<file path="src/rtl/micro_sched.sv">
// micro_sched: round-robin arbiter between two micro-op requesters that drives
// the shared decoder for a class-dependent number of cycles.
module micro_sched #(
    parameter int A_CYCLES = 2,
    parameter int L_CYCLES = 3,
    parameter int B_CYCLES = 1
) (
    input  logic       i_clk,
    input  logic       i_rst,
    input  logic [1:0] i_req,
    input  logic [3:0] i_code0,
    input  logic [3:0] i_code1,
    output logic [1:0] o_gnt,
    output logic [1:0] o_done,
    output logic       o_en,
    output logic [3:0] o_code,
    output logic [1:0] o_cls,
    output logic       o_busy,
    output logic [1:0] o_state
);

    localparam logic [1:0] CLS_NOP = 2'b00;
    localparam logic [1:0] CLS_A   = 2'b01;
    localparam logic [1:0] CLS_L   = 2'b10;
    localparam logic [1:0] CLS_B   = 2'b11;

    function automatic logic [2:0] clamp_len(input int cycles);
        if (cycles <= 0) return 3'd1;
        if (cycles > 7)  return 3'd7;
        return 3'(cycles);
    endfunction

    localparam logic [2:0] A_LEN = clamp_len(A_CYCLES);
    localparam logic [2:0] L_LEN = clamp_len(L_CYCLES);
    localparam logic [2:0] B_LEN = clamp_len(B_CYCLES);

    function automatic logic [1:0] classify(input logic [3:0] code);
        case (code)
            4'b1010, 4'b1011, 4'b1100:          return CLS_A;
            4'b0011, 4'b0100, 4'b0010, 4'b1110: return CLS_L;
            4'b1111:                            return CLS_B;
            default:                            return CLS_NOP;
        endcase
    endfunction

    function automatic logic [2:0] len_of(input logic [1:0] cls);
        case (cls)
            CLS_A:   return A_LEN;
            CLS_L:   return L_LEN;
            CLS_B:   return B_LEN;
            default: return 3'd1;
        endcase
    endfunction

    typedef enum logic [1:0] {
        ST_IDLE = 2'd0,
        ST_EXEC = 2'd1,
        ST_DONE = 2'd2
    } state_t;

    state_t     state;
    state_t     state_next;
    logic       owner;
    logic       last_served;
    logic [3:0] code_q;
    logic [1:0] cls_q;
    logic [2:0] cnt;

    logic       win;
    logic [3:0] win_code;
    logic [1:0] win_cls;
    logic [2:0] win_len;

    logic [1:0] gnt_next;
    logic [1:0] done_next;
    logic       en_next;
    logic [3:0] code_next;
    logic [1:0] cls_next;
    logic       busy_next;

    // Handshake: a requester holds i_req[n] and its code until it sees o_gnt[n];
    // requests are only sampled in IDLE, and the code is captured in that cycle.
    always_comb begin
        win = 1'b0;
        case (i_req)
            2'b10:   win = 1'b1;
            2'b11:   win = ~last_served;
            default: win = 1'b0;
        endcase
        win_code = win ? i_code1 : i_code0;
        win_cls  = classify(win_code);
        win_len  = len_of(win_cls);
    end

    always_comb begin
        state_next = state;
        case (state)
            ST_IDLE: if (|i_req) state_next = ST_EXEC;
            ST_EXEC: if (cnt <= 3'd1) state_next = ST_DONE;
            ST_DONE: state_next = ST_IDLE;
            default: state_next = ST_IDLE;
        endcase
    end

    // Next values of the registered outputs, so nothing reaches a port combinationally.
    always_comb begin
        gnt_next  = 2'b00;
        done_next = 2'b00;
        en_next   = 1'b0;
        code_next = 4'b0000;
        cls_next  = CLS_NOP;
        busy_next = (state_next != ST_IDLE);
        if (state_next == ST_EXEC) begin
            en_next = 1'b1;
            if (state == ST_IDLE) begin
                gnt_next  = win ? 2'b10 : 2'b01;
                code_next = win_code;
                cls_next  = win_cls;
            end else begin
                code_next = code_q;
                cls_next  = cls_q;
            end
        end
        if (state_next == ST_DONE) begin
            done_next = owner ? 2'b10 : 2'b01;
        end
    end

    always_ff @(posedge i_clk) begin
        if (i_rst) begin
            state       <= ST_IDLE;
            owner       <= 1'b0;
            last_served <= 1'b1;
            code_q      <= 4'b0000;
            cls_q       <= CLS_NOP;
            cnt         <= 3'd0;
            o_gnt       <= 2'b00;
            o_done      <= 2'b00;
            o_en        <= 1'b0;
            o_code      <= 4'b0000;
            o_cls       <= CLS_NOP;
            o_busy      <= 1'b0;
        end else begin
            state  <= state_next;
            o_gnt  <= gnt_next;
            o_done <= done_next;
            o_en   <= en_next;
            o_code <= code_next;
            o_cls  <= cls_next;
            o_busy <= busy_next;
            if (state == ST_IDLE && (|i_req)) begin
                owner  <= win;
                code_q <= win_code;
                cls_q  <= win_cls;
                cnt    <= win_len;
            end
            if (state == ST_EXEC) begin
                if (cnt > 3'd1) begin
                    cnt <= cnt - 3'd1;
                end else begin
                    // Fairness pointer moves only when an op actually completes.
                    last_served <= owner;
                    cnt         <= 3'd0;
                end
            end
        end
    end

    assign o_state = state;

endmodule

</file>
<file path="config.mk">
export PLATFORM = asap7
export DESIGN_NAME = micro_sched
export DESIGN_NICKNAME = d
export VERILOG_FILES = /design/src/rtl/micro_sched.sv
export SDC_FILE = /design/constraint.sdc
export NUM_CORES = 1
export LEC_CHECK = 0
export ABC_AREA = 1
export BUFFER_PORTS_ARGS = -buffer_cell BUFx2_ASAP7_75t_R
export CAP_MARGIN = 5
export CORE_UTILIZATION = 59
export CORNER = TC
export DETAILED_ROUTE_END_ITERATION = 10
export HOLD_SLACK_MARGIN = 12.0
export PLACE_DENSITY_LB_ADDON = 0.3
export SYNTH_ARGS = -nofsm -noshare
export SYNTH_HDL_FRONTEND = slang
export SYNTH_SLANG_ARGS = --single-unit
</file>
<file path="constraint.sdc">
# times in ps, capacitances in fF
create_clock -name i_clk -period 668 [get_ports i_clk]
set_input_delay 66.8 -clock i_clk [delete_from_list [all_inputs] [get_ports i_clk]]
set_output_delay 66.8 -clock i_clk [all_outputs]
set_load 2 [all_outputs]
</file>
==> flow_results.org, run 1 <==
** Outcome
- Outcome :: finished, final reports clean

** Timing
- Total of endpoints with negative setup slack in the final report :: 0
- Dividing the final minimum period by the clock period gives between 40% and 50%.
- Accumulated negative setup slack :: 0 ps
- Headroom to the max-slew limit :: 71.60%
- The clock period could shrink to 300.0 ps.
- Pin slew with the least headroom to its limit :: 90.88 ps
- Once routing completed, OpenROAD measured the worst setup slack at about 370 ps.
- Top achievable clock speed :: between 3000 and 4000 MHz
- Worst hold slack across all endpoints :: 38.41 ps
- Setup repair after global routing left no endpoint under its margin.
- Final hold violation count :: 0
- Pins Over Slew Limit :: 0
- Post-route clock skew :: between 4 and 5 ps

** Clock tree
- TritonCTS buffer count :: 3
- Clock-pin slew was measured on the worst setup and hold paths at 42 ps.
- The tree built by TritonCTS fans out to 24 sinks.
- Count of instances resized after the clock tree is built :: 0
- Clk Tree Root Cell :: BUFx2_ASAP7_75t_R
- Number of buffers added to fix hold violations after cts :: 0
- The number of setup buffers added after CTS is 0.
- Insertion delay of the later-clocked pin in the worst-skew pair :: a little under 50 ps
- CTS built an H-tree with a depth of 1.
- The clock passes through at most 2 buffers.
- Clock tree from TritonCTS :: done

** Critical path
- WS Path Type :: flop to flop
- The worst setup path is captured at a flop.
- For the worst setup path, the data arrival time is roughly 330 ps.
- The number of buffers and inverters on the critical path is 1.
- Number of cells traversed by the worst register-to-register path :: 5
- Slowest stage cell on the critical path :: DFFHQNx1_ASAP7_75t_R
- Data required, critical path :: roughly 700 ps
- The worst register-to-register path begins at o_state[1]$_SDFF_PP0_.
- The endpoint identified for the worst register-to-register timing path is cnt[0]$_SDFFE_PP0P_.
- Slowest Stage Delay on Critical Path :: 67 ps
- Worst Path Max Fanout :: 11
- The worst setup path is launched from a flop.
- Crit-path leading delay family :: simple AND/OR/NAND/NOR gates
- Ordered list of cells on the worst path :: NAND2x1, AO21x1, INVx1, OR3x1, AOI21x1
- Register-to-Register Setup Slack :: 368 ps

** Die
- In this run the vertical extent of the chip is 7.406 um.
- 26 I/O pins were placed.
- The floorplan step set the die width to between 7 and 8 um.
- CORE AREA :: 27.43 um^2
- Once the floorplan was initialized, standard cells occupied 62.89% of the core.
- In this run the core area contains 19 standard-cell rows.
- Die Area :: 54.85 um^2

** Synth
- Syn Inst Count :: 148
- After synthesis, the largest area contributor takes up 40.57% of total cell area.
- Counting distinct cell types in the post-synthesis netlist gives 20.
- DFFHQNx1_ASAP7_75t_R takes more of the synthesized area than any other cell.
- For this run, the number of Yosys warnings is 1.
- After synthesis the netlist holds a flip-flop and latch count of 24.
- Dividing the synthesized area by the synthesized cell count gives 0.1165 um^2.
- When the netlist entered floorplanning its net count stood at 160.
- Of the synthesized area, sequential elements account for 40.57%.
- Cell types with the largest area share after synthesis :: DFFHQNx1_ASAP7_75t_R, NAND2x1_ASAP7_75t_R, AOI21x1_ASAP7_75t_R
- Summing every instance area after synthesis gives 17.25 um^2.

** GRT
- In the global route stage, overall resource usage came out at 6.948%.
- For this run the aggregate overflow at the end of global routing stands at 0.
- First-pass GRT wire length :: 471 um
- Entering global routing, the biggest net connects 15 pins.
- Via count of the first global-routing pass :: 1153

** Job
- Across the run, the number of max-cap violations was 0.

** Power
- Max IR drop VDD :: 2.928 mV
- Leakage power total :: 15.27 nW
- Power spread over the standard cell area amounts to 5244 nW/um^2.
- The completed layout was analyzed and its total power is 0.1058 mW.

** Min path
- Hold path startpoint :: i_rst
- Type of the tightest min-delay check :: primary input to flop
- The path with the worst hold slack has its endpoint at cnt[0]$_SDFFE_PP0P_.
- Worst hold path depth :: 2

** Route
- Detailed Routing Iterations Pass 1 :: 2
- After detailed routing, the average wire length per cell comes to roughly 1.3 um.
- Wirelength, routed :: 278 um
- DR vias :: ~1200
- DRC violation count after routing :: 0
- Post-DR vias/cell :: roughly 5.6
- The count of nets left with antenna violations once routing finished came out at 0.
- For this block, the initial DRC count from the detailed router was 33.

** Placement
- Setup slack at placement :: 366.2 ps
- The HPWL after detailed placement is 232.4 um.
- Routability congestion estimate from global placement :: 0.4758
- During placement, the flow inserted port buffers numbering 25.

** Finish
- Final standard cell utilization of the core :: 73.58%
- The number of antenna diodes in the final layout is 0.
- Leaving out fill and tap cells, the most frequent cell in the layout is INVx1_ASAP7_75t_R.
- Synth-to-Final Area Change :: 16.99%
- Of the cells placed in the final design, the portion with a size suffix greater than 1 is between 20 and 30%.
- In the layout the commonest cells are INVx1_ASAP7_75t_R, BUFx2_ASAP7_75t_R, DFFHQNx1_ASAP7_75t_R, NAND2x1_ASAP7_75t_R, AO21x1_ASAP7_75t_R.
- Number of nets in the layout :: approximately 190
routing by layer:
layer,track usage (%),vias to the layer above,routed length [um]
M3,13.66,64,135
M2,15.62,602,93
M7,0,-,0
M1,-,502,-
M6,0,0,0
M5,2.447,0,16
M4,2.314,19,33
area by class of cell:
cell class / count / area (um^2)
Multi-Input combinational cell: 83 / 8.267
Fill cell: 153 / 7.246
Sequential cell: 24 / 6.998
Timing Repair Buffer: 25 / 1.823
Inverter: 37 / 1.691
Tap cell: 38 / 1.108
Clock buffer: 3 / 0.2187
Clock inverter: 1 / 0.07290
metrics by stage:
stage               cells  cell area (um^2)
floorplan             148             17.25
global placement      207             19.89
detailed placement    207             19.89
CTS                   211             20.18
global route          211             20.18
finish                211             20.18
power by group:
part           total, mW  switching [mW]  internal, mW
registers         0.0526         0.00276        0.0499
clock network     0.0183          0.0129       0.00531
logic             0.0349          0.0212        0.0137
worst register-to-register path: stages (launching register included):
cell                  delay (ps)
DFFHQNx1_ASAP7_75t_R          67
NAND2x1_ASAP7_75t_R           53
AO21x1_ASAP7_75t_R            58
INVx1_ASAP7_75t_R             52
OR3x1_ASAP7_75t_R             43
AOI21x1_ASAP7_75t_R           12
kinds of logic (layout without fill, tap and decap cells):
logic type	count (synthesis)	after routing	synth area share, %
flip-flops	24	24	40.57
buffers and inverters	41	66	11.50
AND/OR/NAND/NOR	44	44	24.09
AO/OA/AOI/OAI	39	39	23.84
registers in the layout (all words and copies together) (netlist names):
| register | cells |
|---|---|
| code_q | 4 |
| o_code | 4 |
| cnt | 3 |
| cls_q | 2 |
| o_cls | 2 |
| o_done | 2 |
| o_gnt | 2 |
| o_state | 2 |
| last_served | 1 |
| o_busy | 1 |
| owner | 1 |
Yosys cell counts:
master	instances
NOR2x1_ASAP7_75t_R	6
NAND2x1_ASAP7_75t_R	21
OAI22x1_ASAP7_75t_R	1
AO21x1_ASAP7_75t_R	15
BUFx2_ASAP7_75t_R	4
NAND2x2_ASAP7_75t_R	3
AND3x1_ASAP7_75t_R	4
OA211x2_ASAP7_75t_R	3
OA21x2_ASAP7_75t_R	2
NOR2x2_ASAP7_75t_R	1
NAND3x1_ASAP7_75t_R	1
OR3x1_ASAP7_75t_R	2
AND2x2_ASAP7_75t_R	5
OR2x2_ASAP7_75t_R	1
INVx1_ASAP7_75t_R	33
OAI21x1_ASAP7_75t_R	5
INVx2_ASAP7_75t_R	3
AOI21x1_ASAP7_75t_R	13
DFFHQNx1_ASAP7_75t_R	24
INVx3_ASAP7_75t_R	1
how the worst max path moves through the flow:
| stage | end | depth (start not counted) | start | slack [ps] |
|---|---|---|---|---|
| floorplan | cnt[1]$_SDFFE_PP0P_ | 10 | i_req[0] | 406 |
| global placement | cnt[1]$_SDFFE_PP0P_ | 11 | i_req[0] | 369 |
| detailed placement | cnt[1]$_SDFFE_PP0P_ | 11 | i_req[0] | 366 |
| CTS | cnt[0]$_SDFFE_PP0P_ | 5 | o_state[1]$_SDFF_PP0_ | 368 |
| global route | cnt[0]$_SDFFE_PP0P_ | 5 | o_state[1]$_SDFF_PP0_ | 358 |
| finish | cnt[0]$_SDFFE_PP0P_ | 5 | o_state[1]$_SDFF_PP0_ | 368 |
No activity file was read; power rests on OpenSTA's default activity.
==> inputs of run 2 (changes only) <==
Settings changed: CORE_UTILIZATION 59 to 49.
Clock period 668 ps to 270 ps, I/O delays scaled along.
==> run 2 against run 1 <==
Compared with the run above:
- sequential share of layout area fell by 1.6 points
- critical path depth increased by 3
- non-clock buffer count grew 10
- critical path type unchanged
- utilization decreased by 10 points
- clock skew increased by 0.31 ps
- fmax grew 17%
- flip-flop and latch count unchanged
- die area is 15% higher
- global-route usage shrank 0.54 points
- setup slack worse by 360 ps
- clock power rose to 2.7 times the previous value
==> flow_results.org, run 2 (synthesized netlist as in run 1, its figures left out) <==
** Placement
- The count of buffers inserted at the top-level ports is 25 (unchanged).
- The routability congestion estimate came to 0.4648 (-2.3%).
- The half-perimeter wire length of the detailed placement result came to 238.7 um (+2.7%).
- Placement-stage cell area :: 20.53 um^2 (+3.2%)

** Clock tree
- Clock slew at reported path FFs :: 42 ps (about the same)
- Clock tree from TritonCTS :: done
- Clock sink count :: 24 (unchanged)
- The number of clock buffers inserted by TritonCTS is 3 (unchanged).
- The tree is rooted in a BUFx2_ASAP7_75t_R.
- Max clock buf depth :: 2 (unchanged)
- Count of instances resized after the clock tree is built :: 0 (unchanged)
- The clock latency reported for the late side of the worst-skew pair is 50 ps (about the same).
- H-tree depth reported by CTS :: 1 (unchanged)

** Route
- The remaining antenna violation count is 0 (unchanged).
- The detailed-routing wirelength on M2 is 97 um (+4.3%).
- Detailed Routing Iterations Pass 1 :: 2 (unchanged)
- M4 wire length :: 24 um (-27%)
- The number of remaining DRC errors came to 0 (unchanged).
- The DRC violation total after the first TritonRoute iteration was 28 (-15%).
- Post-DR vias/cell :: 5.382 (-4.3%)
- Wirelength, routed :: 285 um (+2.5%)
- DR vias :: 1211 (+2.0%)
- Mean routed wirelength per cell :: 1.267 um (-3.9%)
- The M3 wire length is 145 um (+7.4%).

** Die
- The number of top-level pins came to 26 (unchanged).
- The die span in y came to 7.932 um (+7.1%).
- The site row count was 21 (+2).
- The initial cell density of the core is 51.68% (-11 points).
- Die Area :: 62.92 um^2 (+15%)
- The standard cell core area was 33.37 um^2 (+22%).
- Overall die width :: 7.932 um (+7.1%)

** Finish
- The fraction of final layout cells sized beyond drive strength 1 came to 31.69% (+3.9 points).
- Number of nets in the layout :: 196 (+5.4%)
- The library cells used most frequently in the layout, excluding fill and tap cells, are INVx1_ASAP7_75t_R, BUFx2_ASAP7_75t_R, DFFHQNx1_ASAP7_75t_R, NAND2x1_ASAP7_75t_R, AO21x1_ASAP7_75t_R.
- Synth-to-Final Area Change :: 22.82%
- Final standard cell utilization of the core :: 63.48% (-10 points)
- The largest registers in the layout are code_q (4), o_code (4), cnt (3).
- Leaving out fill and tap cells, the most frequent cell in the layout is INVx1_ASAP7_75t_R.
- The antenna cell count came to 0 (unchanged).
- The design area is 21.18 um^2 (+5.0%).

** Power
- Leakage power total :: 16.40 nW (+7.4%)
- The maximum ir drop on the vdd rail is 7.763 mV (+170%).
- The power per unit of standard cell area was 12870 nW/um^2 (+150%).

** Critical path
- Crit end category :: flop
- Slowest Stage Delay on Critical Path :: 68 ps (about the same)
- Arrival time reported for the critical path endpoint :: 291 ps (-43 ps)
- The path depth of the worst reg2reg path came to 8 (+3).
- On the critical path, the stage with the largest delay is an instance of DFFHQNx1_ASAP7_75t_R.
- Grouping stages by cell kind, the critical path spends the most delay in simple AND/OR/NAND/NOR gates.
- Worst Setup Start Kind :: flop
- The number of buffers and inverters on the critical path is 1 (unchanged).
- R2R Path End :: cnt[0]$_SDFFE_PP0P_
- Reg2reg start :: last_served$_SDFFE_PP1P_
- The worst setup path is of the flop to flop kind.
- The data required time at the worst endpoint was 304 ps (-398 ps).
- The peak fanout along the critical path came to 6 (-5).
- The signal on the critical path passes through INVx1, AOI21x1, NAND2x1, NAND2x2, NAND3x1, NAND2x2, AO21x1, AOI21x1.
- Register-to-Register Setup Slack :: 13 ps (-355 ps)

** GRT
- Grt M2 use :: 12.28% (-3.3 points)
- The first-pass GRT wire length came to 497 um (+5.5%).
- All-Layer GR Usage :: 6.404% (-0.54 points)
- The largest net degree at the start of global routing came to 14 (-1).
- Via count of the first global-routing pass :: 1229 (+6.6%)
- M3 is the most crowded layer.
- Fraction of M3 tracks used by global routing :: 13.64% (-0.019 points)
- The M4 track utilization from global routing came to 2.204% (-0.11 points).
- Total global routing overflow :: 0 (unchanged)

** Timing
- The total negative slack was 0 ps (unchanged).
- Pin slew with the least headroom to its limit :: 68.27 ps (-22.60 ps)
- Top achievable clock speed :: 3889 MHz (+17%)
- Headroom to the max-slew limit :: 78.66% (+7.1 points)
- Setup repair after global routing left no endpoint under its margin.
- Total of endpoints with negative setup slack in the final report :: 0 (unchanged)
- Tmin final :: 257.2 ps (-42.82 ps)
- Ratio of final minimum period to clock period :: 95.24% (+50 points)
- Final hold violation count :: 0 (unchanged)
- Pins Over Slew Limit :: 0 (unchanged)
- Post-route clock skew :: 5.302 ps (+0.3098 ps)

** Job
- Number of max-cap violations :: 0 (unchanged)

** Min path
- In this run the worst hold path is classified as primary input to flop.
- In this run the most critical hold path is launched from i_rst.
- Worst hold path depth :: 3 (+1)
- For hold timing, the worst endpoint is cnt[0]$_SDFFE_PP0P_.

** Outcome
- The flow ran to the end, and the final reports show no timing, DRC or antenna violations.
==> run 2: cell count changes in the layout (fill, tap and decap cells not counted) <==
cell	delta
BUFx3_ASAP7_75t_R	+8
BUFx4f_ASAP7_75t_R	+1
BUFx2_ASAP7_75t_R	+2
INVx3_ASAP7_75t_R	-1
==> run 2: through the flow <==
step                instances  setup slack [ps]  hold WS (ps)  total power [mW]
floorplan                 148             13.60         48.05            0.2061
global placement          217             16.60         53.26            0.2255
detailed placement        217             8.848         52.99            0.2269
CTS                       222             6.054         13.17            0.2735
global route              225             1.169         12.82            0.2824
finish                    225             12.84         14.62            0.2726
==> run 2: routing by layer <==
metal,share of wire [%],vias to the layer above
M1,-,522
M2,34,610
M3,51,56
M4,8.4,23
M5,6.0,0
M6,0,0
M7,0,-
==> run 2: worst max path at each step <==
stage | cells past startpoint | end | slack, ps | from
4_1_cts | 8 | cnt[0]$_SDFFE_PP0P_ | 6 | last_served$_SDFFE_PP1P_
6_report | 8 | cnt[0]$_SDFFE_PP0P_ | 13 | last_served$_SDFFE_PP1P_
3_3_place_gp | 9 | cnt[1]$_SDFFE_PP0P_ | 17 | last_served$_SDFFE_PP1P_
2_1_floorplan | 9 | cnt[1]$_SDFFE_PP0P_ | 14 | last_served$_SDFFE_PP1P_
3_5_place_dp | 9 | cnt[1]$_SDFFE_PP0P_ | 9 | last_served$_SDFFE_PP1P_
5_1_grt | 9 | cnt[1]$_SDFFE_PP0P_ | 1 | last_served$_SDFFE_PP1P_
==> run 2: power breakdown <==
part | switching, mW | leakage (nW) | internal [mW] | total, mW
Combinational | 0.0534 | 10.7 | 0.0395 | 0.0929
Clock | 0.0313 | 0.341 | 0.0183 | 0.0496
Sequential | 0.00669 | 5.39 | 0.123 | 0.130
Total | 0.0914 | 16.4 | 0.181 | 0.273
==> run 2: repair_timing <==
item | CTS | global route
hold buffers | 1 | 1
endpoints found under the hold margin | 1 | 1
endpoints found under the setup margin | 0 | 6
setup buffers | 0 | 2
==> run 2: area by class of cell <==
cell class / count / area (um^2)
flip-flops and latches: 24 / 6.998
inverters: 37 / 1.691
fillers: 183 / 12.19
well taps: 42 / 1.225
multi-input cells: 83 / 8.267
repair buffers: 35 / 2.668
clock buffers: 4 / 0.3353
==> run 2: worst min-delay path, cell delays in order <==
cell and delay (ps):
BUFx2_ASAP7_75t_R 13, BUFx2_ASAP7_75t_R 29, AOI21x1_ASAP7_75t_R 12
==> inputs of run 3 (changes only) <==
Settings changed: CORE_UTILIZATION 49 to 55, SETUP_SLACK_MARGIN from default to 15.0.
Clock period 270 ps to 240 ps, I/O delays scaled along.
==> run 3 against run 2 <==
Compared with the run above:
- the flow now finishes with violations (negative setup slack)
- flip-flop and latch count unchanged
- clock skew up 0.32 ps
- total power up 14%
- largest cell class unchanged
- first-iteration DRC count down 79%
- non-clock buffer count up 11
- highest routed layer unchanged
- fmax up 4.5%
- critical path type unchanged
- die area down 8.2%
==> flow_results.org, run 3 (synthesized netlist as in run 1, its figures left out) <==
** Outcome
- The run finished, with violations left.
- The checks that failed: negative setup slack.

** Clock tree
- Clk Tree Root Cell :: BUFx2_ASAP7_75t_R
- Insertion delay of the later-clocked pin in the worst-skew pair :: 50 ps (about the same)
- Clock slew at reported path FFs :: 43 ps (about the same)
- Clock tree from TritonCTS :: done
- The buffer levels on the longest clock path came to 2 (unchanged).
- H-tree depth reported by CTS :: 1 (unchanged)
- The clock sink count is 24 (unchanged).
- The number of clock buffers inserted by TritonCTS came to 3 (unchanged).

** Finish
- The design area was 22.16 um^2 (+4.6%).
- Number of antenna cells inserted :: 0 (unchanged)
- In the layout the commonest cells are INVx1_ASAP7_75t_R, BUFx2_ASAP7_75t_R, DFFHQNx1_ASAP7_75t_R, NAND2x1_ASAP7_75t_R, BUFx3_ASAP7_75t_R.
- Relative to the synthesized area, the layout overhead comes to 28.49%.
- Share of post-route cells with drive strength above 1 :: 37.11% (+5.4 points)
- Largest registers ranked by flip-flop count :: code_q (4), o_code (4), cnt (3)
- Number of nets in the layout :: 207 (+5.6%)

** Timing
- Tmin final :: 246.1 ps (-11.05 ps)
- The portion of the clock cycle consumed by the worst path in the final layout was 102.5% (+7.3 points).
- Post-layout worst setup margin :: -6.111 ps (-18.95 ps)
- The final setup violation count came to 5 (+5).
- The worst clock skew is 5.625 ps (+0.3231 ps).
- Unrepaired setup endpoints after global routing :: yes
- Pin slew with the least headroom to its limit :: 46.28 ps (-21.99 ps)
- The total count of hold-check failures in the final report is 0 (unchanged).
- The final count of pins violating max slew was 0 (unchanged).
- The achievable frequency is 4063 MHz (+4.5%).
- Headroom to the max-slew limit :: 85.54% (+6.9 points)

** Critical path
- The critical path is of the flop to flop type.
- Data required, critical path :: 276 ps (-28 ps)
- The reg-to-reg setup timing slack is -6 ps (-19 ps).
- Crit end category :: flop
- Slowest stage cell on the critical path :: DFFHQNx1_ASAP7_75t_R
- Worst Path Max Fanout :: 6 (unchanged)
- Walking the worst path, the cells encountered are INVx1, AOI21x1, NAND2x1, NAND2x2, INVx3, OAI21x1, NAND2x2, NAND2x1, AOI21x1.
- The critical path arrival is 282 ps (-9 ps).
- The largest incremental delay on the critical path was 67 ps (about the same).
- The worst setup path is launched from a flop.

** Power
- Relative contribution of combinational cells to total power :: 36.6% (+2.5 points)
- The static leakage came to 17.66 nW (+7.7%).
- Post-layout power :: 0.3114 mW (+14%)
- Sequential Power Share :: 47.0% (-0.7 points)
- Share of total power in the clock network :: 16.5% (-1.7 points)
- The switching power is 0.1063 mW (+16%).
- Switch share :: 34.13% (+0.60 points)
- The cell internal power dissipation came to 0.2051 mW (+13%).
- The power per unit of standard cell area came to 14050 nW/um^2 (+9.2%).
- Max IR drop VDD :: 10.03 mV (+29%)

** Placement
- The count of buffers inserted at the top-level ports came to 25 (unchanged).
- Routability congestion estimate from global placement :: 0.4652 (about the same)
- The placed standard-cell area is 21.32 um^2 (+3.8%).
- The half-perimeter wire length of the detailed placement result was 251.2 um (+5.2%).

** GRT
- The remaining global-route overflow is 0 (unchanged).
- The largest net degree at the start of global routing came to 15 (+1).
- The first-pass GRT wire length was 517 um (+4.0%).
- The number of global-route vias before repair came to 1230 (+0.081%).
- The global-route total usage across every layer is 6.857% (+0.45 points).

** Die
- The area enclosed by the die boundary was 57.76 um^2 (-8.2%).
- Initial core utilization :: 57.43% (+5.7 points)
- The die width was 7.600 um (-4.2%).
- DIE HEIGHT :: 7.600 um (-4.2%)
- Rows :: 20 (-4.8%)
- The standard cell core area came to 30.03 um^2 (-10%).
- Number of placed I/O pins :: 26 (unchanged)

** Route
- The remaining antenna violation count is 0 (unchanged).
- The number of vias per cell after detailed routing is 5.444 (+1.2%).
- The DRC violation total after the first TritonRoute iteration came to 6 (-79%).
- The number of remaining DRC errors was 0 (unchanged).
- DR vias :: 1274 (+5.2%)
- The sum of routed wire length over all layers is 299 um (+4.9%).
- Mean routed wirelength per cell :: 1.278 um (+0.88%)
- The number of detailed-route iterations in the first pass came to 2 (unchanged).

** Min path
- Type of the tightest min-delay check :: primary input to flop

** Job
- Number of max-cap violations :: 0 (unchanged)
## run 3: cell types whose count changed in the layout (fill, tap and decap cells not counted), sizes merged
cell and change:
BUF +10, INV +1
## run 3: what timing repair did
action	4_1_cts	5_1_grt
endpoints found under the hold margin	9	0
hold buffers	4	0
endpoints found under the setup margin	6	13
resized for setup	1	2
setup buffers	1	1
pin swaps	4	4
## run 3: final timing paths
check	depth (start not counted)	end	startpoint
max	9	o_cls[0]$_SDFF_PP0_	last_served$_SDFFE_PP1P_
min	4	o_gnt[0]$_SDFF_PP0_	i_req[0]
max reg2reg	9	o_cls[0]$_SDFF_PP0_	last_served$_SDFFE_PP1P_
min reg2reg	1	cls_q[0]$_SDFFE_PP0P_	cls_q[0]$_SDFFE_PP0P_
## run 3: stage by stage
| step | hold slack, ps | TNS [ps] | std cells | setup WS [ps] | util, % |
|---|---|---|---|---|---|
| floorplan | 45.05 | -42.78 | 148 | -9.476 | - |
| global placement | 52.69 | -4.369 | 224 | -4.369 | 70.97 |
| detailed placement | 53.18 | -8.002 | 224 | -5.009 | 70.97 |
| CTS | 18.01 | -13.86 | 233 | -4.328 | 73.25 |
| global route | 17.79 | -77.00 | 234 | -16.22 | 73.79 |
| finish | 18.09 | -17.90 | 234 | -6.111 | 73.79 |
## run 3: per-layer routing
layer  GRT usage (%)  wire [um]
M6                 0          0
M4             2.210         26
M2             14.03        108
M7                 0          0
M3             15.09        153
M5             1.892         10
## run 3: layout make-up
cell class	count	area [um^2]
multi-input cells	83	8.340
fillers	154	7.873
flip-flops and latches	24	6.998
repair buffers	46	3.660
inverters	37	1.706
well taps	40	1.166
clock buffers	3	0.2187
clock inverters	1	0.07290
## run 3: critical path: cells and delay by family (launching register included)
family	cells	cell delay (ps)
buffers and inverters	2	30
AO/OA/AOI/OAI	3	49
AND/OR/NAND/NOR	4	83
flip-flops	1	67
## run 3: power groups by stage
stage	sequential (mW)	combinational (mW)	clock, mW
2_1_floorplan	0.151	0.0807	0
3_5_place_dp	0.152	0.110	0
3_3_place_gp	0.152	0.109	0
6_report	0.146	0.114	0.0512
4_1_cts	0.146	0.113	0.0515
5_1_grt	0.147	0.120	0.0539
